$ cat config.mk
export PLATFORM = ihp-sg13g2
export DESIGN_NAME = jtag_axi_req_arb
export DESIGN_NICKNAME = d
export VERILOG_FILES = /design/src/rtl/jtag_axi_req_arb.sv
export SDC_FILE = /design/constraint.sdc
export NUM_CORES = 1
export LEC_CHECK = 0
export ABC_AREA = 1
export BUFFER_PORTS_ARGS = -buffer_cell sg13g2_buf_2
export CAP_MARGIN = 0
export CORE_MARGIN = 20
export CORE_UTILIZATION = 49
export CTS_CLUSTER_DIAMETER = 40
export DETAILED_ROUTE_END_ITERATION = 8
export GPL_ROUTABILITY_DRIVEN = 1
export HOLD_SLACK_MARGIN = 0.08
export PLACE_DENSITY = 0.93
export SLEW_MARGIN = 20
export SYNTH_ARGS = -nofsm -noshare
export SYNTH_HDL_FRONTEND = slang
export SYNTH_SLANG_ARGS = --single-unit
$ cat constraint.sdc
create_clock -name clk -period 1.3 [get_ports clk]
set_clock_uncertainty 0.15 [all_clocks]
set_input_delay 0.065 -clock clk [delete_from_list [all_inputs] [get_ports clk]]
set_output_delay 0.065 -clock clk [all_outputs]
set_load 0.02 [all_outputs]
$ cat src/rtl/jtag_axi_req_arb.sv
// Round-robin arbiter feeding a single-outstanding dispatch engine.
// Owns one request at a time through issue, response wait (with timeout) and routed reply.
module jtag_axi_req_arb #(
  parameter int NUM_REQ    = 2,
  parameter int ADDR_WIDTH = 32,
  parameter int DATA_WIDTH = 32,
  parameter int TIMEOUT_CC = 4096
) (
  input  logic                          clk,
  input  logic                          aresn,
  input  logic [NUM_REQ-1:0]            req_valid_i,
  output logic [NUM_REQ-1:0]            req_ready_o,
  input  logic [NUM_REQ-1:0]            req_wr_i,
  input  logic [NUM_REQ*ADDR_WIDTH-1:0] req_addr_i,
  input  logic [NUM_REQ*DATA_WIDTH-1:0] req_wdata_i,
  output logic                          m_valid_o,
  output logic                          m_wr_o,
  output logic [ADDR_WIDTH-1:0]         m_addr_o,
  output logic [DATA_WIDTH-1:0]         m_wdata_o,
  input  logic                          m_ready_i,
  input  logic                          m_resp_valid_i,
  input  logic [1:0]                    m_resp_i,
  input  logic [DATA_WIDTH-1:0]         m_rdata_i,
  output logic [NUM_REQ-1:0]            rsp_valid_o,
  output logic [1:0]                    rsp_resp_o,
  output logic [DATA_WIDTH-1:0]         rsp_rdata_o,
  output logic                          rsp_timeout_o,
  output logic                          busy_o,
  output logic [$clog2(NUM_REQ)-1:0]    grant_id_o
);

  localparam int GW = $clog2(NUM_REQ);
  localparam int CW = $clog2(TIMEOUT_CC) + 1;
  // Last WAIT cycle count before the counter would reach TIMEOUT_CC-1.
  localparam logic [CW-1:0] CNT_LAST = CW'(TIMEOUT_CC - 2);

  typedef enum logic [1:0] {IDLE, ISSUE, WAIT, RESP} state_e;

  state_e                state_q, state_d;
  logic [GW-1:0]         last_grant_q, last_grant_d;
  logic [GW-1:0]         grant_q, grant_d;
  logic                  wr_q, wr_d;
  logic [ADDR_WIDTH-1:0] addr_q, addr_d;
  logic [DATA_WIDTH-1:0] wdata_q, wdata_d;
  logic [CW-1:0]         cnt_q, cnt_d;
  logic [1:0]            resp_q, resp_d;
  logic [DATA_WIDTH-1:0] rdata_q, rdata_d;
  logic                  tmo_q, tmo_d;

  logic                  sel_found;
  logic [GW-1:0]         sel_idx;
  logic                  resp_done;

  function automatic logic [GW-1:0] rr_pos(input logic [GW-1:0] last, input int off);
    int p;
    p = int'(last) + off;
    if (p >= NUM_REQ) p = p - NUM_REQ;
    return p[GW-1:0];
  endfunction

  // Search starts one past the previous owner so every requester gets a turn.
  always_comb begin
    sel_found = 1'b0;
    sel_idx   = '0;
    for (int i = 1; i <= NUM_REQ; i++) begin
      if (!sel_found && req_valid_i[rr_pos(last_grant_q, i)]) begin
        sel_found = 1'b1;
        sel_idx   = rr_pos(last_grant_q, i);
      end
    end
  end

  assign resp_done = m_resp_valid_i || (cnt_q == CNT_LAST);

  always_ff @(posedge clk or negedge aresn) begin
    if (!aresn) state_q <= IDLE;
    else        state_q <= state_d;
  end

  always_comb begin
    state_d = state_q;
    unique case (state_q)
      IDLE:    if (sel_found) state_d = ISSUE;
      ISSUE:   if (m_ready_i) state_d = WAIT;
      WAIT:    if (resp_done) state_d = RESP;
      RESP:    state_d = IDLE;
      default: state_d = IDLE;
    endcase
  end

  always_comb begin
    req_ready_o = '0;
    rsp_valid_o = '0;
    m_valid_o   = 1'b0;
    busy_o      = 1'b1;
    unique case (state_q)
      IDLE: begin
        busy_o = 1'b0;
        // Gated by reset so no acceptance is advertised while the block is held.
        if (sel_found && aresn) req_ready_o[sel_idx] = 1'b1;
      end
      ISSUE:   m_valid_o = 1'b1;
      RESP:    rsp_valid_o[grant_q] = 1'b1;
      default: ;
    endcase
  end

  always_comb begin
    last_grant_d = last_grant_q;
    grant_d      = grant_q;
    wr_d         = wr_q;
    addr_d       = addr_q;
    wdata_d      = wdata_q;
    cnt_d        = cnt_q;
    resp_d       = resp_q;
    rdata_d      = rdata_q;
    tmo_d        = tmo_q;
    unique case (state_q)
      IDLE: begin
        if (sel_found) begin
          grant_d = sel_idx;
          wr_d    = req_wr_i[sel_idx];
          addr_d  = req_addr_i[int'(sel_idx)*ADDR_WIDTH +: ADDR_WIDTH];
          wdata_d = req_wdata_i[int'(sel_idx)*DATA_WIDTH +: DATA_WIDTH];
        end
      end
      ISSUE: if (m_ready_i) cnt_d = '0;
      WAIT: begin
        cnt_d = cnt_q + CW'(1);
        // A real response beats a timeout landing on the same cycle.
        if (m_resp_valid_i) begin
          resp_d  = m_resp_i;
          rdata_d = m_rdata_i;
          tmo_d   = 1'b0;
        end else if (cnt_q == CNT_LAST) begin
          resp_d  = 2'b10;
          rdata_d = '0;
          tmo_d   = 1'b1;
        end
      end
      RESP:    last_grant_d = grant_q;
      default: ;
    endcase
  end

  always_ff @(posedge clk or negedge aresn) begin
    if (!aresn) begin
      last_grant_q <= GW'(NUM_REQ - 1);
      grant_q      <= '0;
      wr_q         <= 1'b0;
      addr_q       <= '0;
      wdata_q      <= '0;
      cnt_q        <= '0;
      resp_q       <= '0;
      rdata_q      <= '0;
      tmo_q        <= 1'b0;
    end else begin
      last_grant_q <= last_grant_d;
      grant_q      <= grant_d;
      wr_q         <= wr_d;
      addr_q       <= addr_d;
      wdata_q      <= wdata_d;
      cnt_q        <= cnt_d;
      resp_q       <= resp_d;
      rdata_q      <= rdata_d;
      tmo_q        <= tmo_d;
    end
  end

  assign m_wr_o        = wr_q;
  assign m_addr_o      = addr_q;
  assign m_wdata_o     = wdata_q;
  assign rsp_resp_o    = resp_q;
  assign rsp_rdata_o   = rdata_q;
  assign rsp_timeout_o = tmo_q;
  assign grant_id_o    = grant_q;

endmodule

==> results of run 1 <==
[timing repair]
action,4_1_cts,5_1_grt
setup endpoints to repair,2,102
resized for setup,10,60
setup buffers,14,12
pin swaps,3,13
endpoints found under the hold margin,137,0
hold buffers,172,0
[kinds of logic after synthesis]
| family | share of synthesized area |
|---|---|
| DFF | 0.569 |
| AOI/OAI and AO/OA | 0.177 |
| buffers and inverters | 0.117 |
| and+or+nand+nor | 0.137 |
[flip-flops by register name (all words and copies together) (netlist names)]
signal and count:
m_wr_o 1, last_grant_q 1, cnt_q 13, rsp_rdata_o 32, m_addr_o 32, state_q 2
grant_id_o 1, rsp_resp_o 2, rsp_timeout_o 1, m_wdata_o 32
[layout make-up]
class / instances / area [µm²]
flip-flops and latches: 117 / 5740
multi-input cells: 357 / 3240
fillers: 526 / 2290
clock buffers: 49 / 1500
clock inverters: 11 / 59.9
repair buffers: 559 / 6470
inverters: 126 / 708
[routing by layer]
| layer | vias up | global-route usage | share of wire |
|---|---|---|---|
| Metal1 | 3332 | - | - |
| Metal2 | 3976 | 0.472 | 0.49 |
| Metal4 | 28 | 0.0619 | 0.17 |
| Metal3 | 899 | 0.199 | 0.34 |
| Metal5 | - | 0.00219 | 0.0040 |
[synthesized netlist by cell type, drive strengths merged]
| cell | n | share of area |
|---|---|---|
| nor2 | 25 | 0.021 |
| a22oi | 66 | 0.071 |
| nand2 | 123 | 0.091 |
| nand3b | 2 | 0.0025 |
| dfrbpq | 117 | 0.57 |
| nand2b | 3 | 0.0027 |
| inv | 126 | 0.070 |
| a21oi | 78 | 0.071 |
| buf | 37 | 0.048 |
| nand3 | 13 | 0.012 |
| o21ai | 39 | 0.035 |
| nor3 | 4 | 0.0043 |
| nor2b | 4 | 0.0040 |
[critical path, cell delays in order (launching register included)]
cell,delay [ns]
dfrbpq_1,0.16
inv_1,0.06
a21oi_2,0.09
inv_2,0.11
buf_2,0.17
buf_1,0.19
a21oi_2,0.11
a22oi_1,0.14
[through the flow]
| stage | utilization | setup WS [ns] |
|---|---|---|
| floorplan | - | 0.164 |
| global placement | 0.643 | 0.0931 |
| detailed placement | 0.643 | 0.0424 |
| CTS | 0.869 | -0.0500 |
| global route | 0.886 | -0.0852 |
| finish | 0.886 | -0.0348 |
[power groups by stage]
| stage | clock network [mW] | logic [mW] | registers [mW] |
|---|---|---|---|
| floorplan | 0 | 1.97 | 8.39 |
| global placement | 0 | 4.67 | 7.59 |
| detailed placement | 0 | 4.84 | 7.64 |
| CTS | 5.15 | 5.40 | 7.63 |
| global route | 5.51 | 6.73 | 7.91 |
| finish | 5.36 | 6.41 | 7.86 |
[how the worst max path moves through the flow]
stage                                        start                     endpoint  slack, ns  cells past startpoint
after floorplan             state_q[0]$_DFFE_PN0P_               req_ready_o[0]       0.16                      7
final                     last_grant_q$_DFFE_PN1P_     m_addr_o[10]$_DFFE_PN0P_      -0.03                      7
after global placement        cnt_q[4]$_DFFE_PN0P_  rsp_rdata_o[21]$_DFFE_PN0P_       0.09                      8
after global routing        state_q[1]$_DFFE_PN0P_               req_ready_o[0]      -0.09                      7
after detailed placement  last_grant_q$_DFFE_PN1P_     m_addr_o[14]$_DFFE_PN0P_       0.04                      7
after CTS                   state_q[1]$_DFFE_PN0P_               req_ready_o[1]      -0.05                      8
==> metrics.md, run 1 <==
| Metric | Value |
|---|---|
| Clock-pin slew on the worst setup and hold paths | `0.03 ns` |
| Post-DP HPWL | `23,200 µm` |
| Sequential area share after synthesis | `0.569` |
| Final Net Count | `1,380` |
| Pleak | `370 nW` |
| Critical R2R Capture | `m_addr_o[10]$_DFFE_PN0P_` |
| Vias per inst | `6.76` |
| Tot GR Track Use | `0.174` |
| # diodes | `0` |
| Element type at the critical path start | `register` |
| Power Total | `19.6 mW` |
| Switching Share | `0.327` |
| Initial core utilization | `0.504` |
| Pint | `13.2 mW` |
| Sink of the worst hold path | `rsp_rdata_o[27]$_DFFE_PN0P_` |
| Dpl cells | `965` |
| Pin count of the biggest net entering global routing | `17` |
| Share of layout cells above drive strength 1 | `0.341` |
| Max Cap Viol | `0` |
| Clk sinks | `117` |
| Number of library cell types mapped by synthesis | `23` |
| Rel. slew slack | `0.895` |
| Via count | `8,235` |
| Tapcell Cnt | `0` |
| Pre-antenna DRT Iters | `5` |
| Syn Std Cell Area | `10,100 µm²` |
| Warnings from Yosys | `1` |
| Worst reg2reg startpoint | `last_grant_q$_DFFE_PN1P_` |
| Finish-stage setup viols | `7` |
| CTS tree | `built` |
| Tcrit/Tclk final | `1.03` |
| Post-route ant nets | `0` |
| Hold Path Cell Cnt | `4` |
| Critical Path RT | `1.36 ns` |
| Hold Path Origin | `m_rdata_i[27]` |
| Finished Layout Cells | `1,219` |
| CP arrival | `1.39 ns` |
| Reg2reg setup slack | `-0.03 ns` |
| Register bit total from synthesis | `117` |
| Tmin final | `1.33 ns` |
| Initial antenna violation count | `0` |
| Clock share of power | `0.273` |
| I/O pin cnt | `277` |
| Failing checks | `max-fanout violations, negative setup slack` |
| Design area | `17,700 µm²` |
| Vias in the first global route | `7,512` |
| Combinational Power Share | `0.327` |
| Commonest non-fill, non-tap cell in the layout | `buf_2` |
| Syn_nets | `807` |
| Grt total ovfl | `0` |
| WL Metal2 | `23,600 µm` |
| CP endpoint kind | `register` |
| Remaining DRCs | `0` |
| DRT iter0 DRCs | `1,014` |
| Die span in x | `183 µm` |
| RSZ-0062 raised after global routing | `true` |
| Critical Path Fanout Max | `7` |
| Final-report hold violation count | `0` |
| Gpl congestion | `0.612` |
| Synth Area per Inst | `15.8 µm²` |
| Area Growth Syn to Fin | `75.8%` |
| Fmax | `749 MHz` |
| Metal3 WL post-DR | `16,400 µm` |
| First-pass GRT wire length | `63,100 µm` |
| Port Buf Inserts | `276` |
| Max-fanout violation count | `1` |
| Post-Synthesis Cells | `637` |
| Most frequent cells in the layout | `buf_2, dlygate4sd3_1, inv_1` |
| CTS H-tree depth | `5` |
| Routed wl Metal4 | `8390 µm` |
| Final worst setup slack | `-0.0348 ns` |
| Cts bufs inserted | `49` |
| Critical path class | `reg -> reg` |
| Final Max Tran Viols | `0` |
| Die Area | `33,600 µm²` |
| Placed Area | `12,900 µm²` |
| Area of the core | `20,000 µm²` |
| Status | `complete, but fails checks` |
| Switching power | `6.42 mW` |
| Drt total wl | `48,600 µm` |
| Routed len/inst | `39.9 µm` |
| Largest buffer count on any clock path | `3` |
| Setup tns final | `-0.127 ns` |
| Type of the worst min-delay path | `in -> reg` |
| Die Ht | `183 µm` |
| Row Count | `37` |
| Clock Tree Root | `buf_8` |
| Worst IR Drop VDD | `15,100 µV` |
| Reg2reg path depth | `7` |
| Tightest Pin Transition | `0.262 ns` |
| Sequential power share | `0.400` |
| Final hold slack | `0.120 ns` |
| PD cells | `1110 nW/µm²` |
| Worst-Skew Late Latency | `0.36 ns` |
Power figures use the tool's default switching activity.
==> run 2: changes to the inputs <==
- CAP_MARGIN: 0 -> 20
- CORE_UTILIZATION: 49 -> 44
- PLACE_DENSITY: 0.93 -> 0.88
- clock period: 1.3 -> 1.1 ns (I/O delays scaled with it)
==> run 2 against run 1 <==
  * The flow finishes with violations (negative hold slack, max-fanout violations, negative setup slack)
  * First-iteration DRC count up 18%
  * Non-clock buffer count up 79
  * Count of clock-buffer cells in the layout unchanged
  * Critical endpoint is now m_wdata_o[10]$_DFFE_PN0P_
  * Highest routed layer unchanged
  * Largest cell class unchanged
  * Wire length up 12%
  * Largest power group is now combinational logic
  * Global-route usage down 0.43 points
==> metrics.md, run 2 (synthesis results as in run 1) <==
| Metric | Value |
|---|---|
| Status | `complete, but fails checks (unchanged)` |
| Failing checks | `negative hold slack, max-fanout violations, negative setup slack (was max-fanout violations, negative setup slack)` |
| Most frequent cells in the layout | `buf_2, dlygate4sd3_1, inv_1 (unchanged)` |
| First-pass GRT wire length | `66,400 µm (was 63,100 µm)` |
| CP Cell Sequence | `nor2_2 -> inv_2 -> nor2_2 -> inv_4 -> buf_4 -> buf_16 -> buf_16 -> buf_16 -> buf_1 -> a21oi_2 -> a22oi_1 (was inv_1 -> a21oi_2 -> inv_2 -> buf_2 -> buf_1 -> a21oi_2 -> a22oi_1)` |
| RSZ-0062 raised after global routing | `true (unchanged)` |
| Row Count | `39 (was 37)` |
| Post-DP HPWL | `23,600 µm (was 23,200 µm)` |
| Routed len/inst | `41.8 µm (was 39.9 µm)` |
| Vias per inst | `6.68 (was 6.76)` |
| Clk sinks | `117 (unchanged)` |
| Tot GR Track Use | `0.169 (was 0.174)` |
| Cts bufs inserted | `49 (unchanged)` |
| Grt total ovfl | `0 (unchanged)` |
| Finish-stage setup viols | `120 (was 7)` |
| CTS tree | `built (unchanged)` |
| Pin count of the biggest net entering global routing | `17 (unchanged)` |
| Gpl congestion | `0.608 (was 0.612)` |
| Register area | `5750 µm² (was 5740 µm²)` |
| Final hold slack | `-0.0165 ns (was 0.120 ns)` |
| Area Growth Syn to Fin | `105% (was 75.8%)` |
| Tapcell Cnt | `0 (unchanged)` |
| Design area | `20,600 µm² (was 17,700 µm²)` |
| Placed Area | `13,500 µm² (was 12,900 µm²)` |
| Tcrit/Tclk final | `1.23 (was 1.03)` |
| Share of layout cells above drive strength 1 | `0.443 (was 0.341)` |
| Pre-antenna DRT Iters | `5 (unchanged)` |
| Initial core utilization | `0.453 (was 0.504)` |
| Drt total wl | `54,200 µm (was 48,600 µm)` |
| Clock Tree Root | `buf_8 (unchanged)` |
| PD cells | `1260 nW/µm² (was 1110 nW/µm²)` |
| # diodes | `0 (unchanged)` |
| Critical path class | `reg -> reg (unchanged)` |
| Element type at the critical path start | `register (unchanged)` |
| CP max stage delay | `0.21 ns (was 0.19 ns)` |
| Final Net Count | `1,459 (was 1,380)` |
| Vias in the first global route | `7,747 (was 7,512)` |
| Max-fanout violation count | `1 (unchanged)` |
| Critical Path RT | `1.19 ns (was 1.36 ns)` |
| Critical Path Fanout Max | `8 (was 7)` |
| Post-route ant nets | `0 (unchanged)` |
| Remaining DRCs | `0 (unchanged)` |
| Final worst setup slack | `-0.252 ns (was -0.0348 ns)` |
| Final Max Tran Viols | `0 (unchanged)` |
| Worst slack, placed | `-0.0927 ns (was 0.0424 ns)` |
| Via count | `8,677 (was 8,235)` |
| Type of the worst min-delay path | `in -> reg (unchanged)` |
| Commonest non-fill, non-tap cell in the layout | `buf_2 (unchanged)` |
| Layout fillers | `450 (was 526)` |
| Die span in x | `191 µm (was 183 µm)` |
| CTS H-tree depth | `5 (unchanged)` |
| Multi-input gate area | `3690 µm² (was 3240 µm²)` |
| CP endpoint kind | `register (unchanged)` |
| Tmin final | `1.35 ns (was 1.33 ns)` |
| Pleak | `415 nW (was 370 nW)` |
| Critical Path Slowest Stage Cell | `dfrbpq_2 (was buf_1)` |
| Worst IR Drop VDD | `39,200 µV (was 15,100 µV)` |
| CP arrival | `1.45 ns (was 1.39 ns)` |
| Max Cap Viol | `0 (unchanged)` |
| Port Buf Inserts | `276 (unchanged)` |
| Die Ht | `191 µm (was 183 µm)` |
| Die Area | `36,600 µm² (was 33,600 µm²)` |
| Most frequent CP cell | `buf_16 (was a21oi_2)` |
| I/O pin cnt | `277 (unchanged)` |
| Worst-Skew Late Latency | `0.36 ns (about the same)` |
| Area of the core | `22,200 µm² (was 20,000 µm²)` |
| Clock-pin slew on the worst setup and hold paths | `0.03 ns (about the same)` |
| Final-report hold violation count | `1 (was 0)` |
| Initial antenna violation count | `0 (unchanged)` |
| Rel. slew slack | `0.890 (was 0.895)` |
| Fmax | `740 MHz (was 749 MHz)` |
| Largest buffer count on any clock path | `3 (unchanged)` |
| DRT iter0 DRCs | `1,200 (was 1,014)` |
| Hold buffers post-CTS | `189 (was 172)` |
| Tightest Pin Transition | `0.277 ns (was 0.262 ns)` |
[run 2: cell types whose count changed in the layout (fill, tap and decap cells not counted), moves of 10 or more]
cell           delta
nor2_2           +10
nand2_2          +22
dlygate4sd3_1    +17
a21oi_1          -60
a21oi_2          +60
buf_16           +33
nand2_1          -22
nor2_1           -10
buf_8            +31
buf_4            -14
[run 2: repair_timing]
action                                  4_1_cts  5_1_grt
hold endpoints to repair                    176        2
endpoints found under the setup margin      104      121
gates resized for setup                     166      108
pin swaps                                    27       73
setup buffers                                58       32
[run 2: path summary, 6_finish.rpt]
path / start / endpoint / slack (ns) / depth (start not counted)
setup / recovery: state_q[0]$_DFFE_PN0P_ / m_wdata_o[10]$_DFFE_PN0P_ / -0.25 / 11
hold / removal: req_valid_i[0] / m_addr_o[17]$_DFFE_PN0P_ / -0.02 / 6
setup reg to reg: state_q[0]$_DFFE_PN0P_ / m_wdata_o[10]$_DFFE_PN0P_ / -0.25 / 11
hold reg to reg: m_addr_o[15]$_DFFE_PN0P_ / m_addr_o[15]$_DFFE_PN0P_ / 0.16 / 2
max in group asynchronous: aresn / rsp_rdata_o[10]$_DFFE_PN0P_ / 0.03 / 4
min in group asynchronous: aresn / m_wdata_o[19]$_DFFE_PN0P_ / 0.21 / 3
[run 2: critical path: cells and delay by family (launching register included)]
family / cells / cell delay (ns)
AO/OA/AOI/OAI: 2 / 0.15
buffers and inverters: 7 / 0.52
flip-flops: 1 / 0.21
AND/OR/NAND/NOR: 2 / 0.19
[run 2: area by class of cell]
cell class                 instances  share of cell area
clock buffer                      49              0.0729
clock inverter                    11             0.00290
inverter                         126              0.0364
multi-input combinational        357               0.179
sequential                       117               0.279
timing repair buffer             638               0.430
[run 2: metrics by stage]
stage	hold WS, ns	util	total power [mW]	TNS [ns]	instances
after floorplan	0.00201	-	12.3	0	637
after global placement	0.0705	0.608	15.0	-1.34	1000
after detailed placement	0.0742	0.608	15.2	-4.26	1000
after CTS	-0.0966	0.884	23.3	-5.24	1280
after global routing	-0.00566	0.928	26.6	-19.66	1298
final	-0.0165	0.928	25.9	-16.27	1298
[run 2: where the power goes]
part	total [mW]	switching, mW	internal [mW]
combinational	10.2	5.37	4.83
sequential	9.32	0.949	8.38
clock	6.42	2.08	4.34
[run 2: layer usage]
layer,vias to the layer above,wire (µm),global-route usage
Metal3,1001,17700,0.189
Metal2,4181,26100,0.470
Metal1,3479,-,-
Metal4,16,10400,0.0598
Metal5,-,22,0.000192
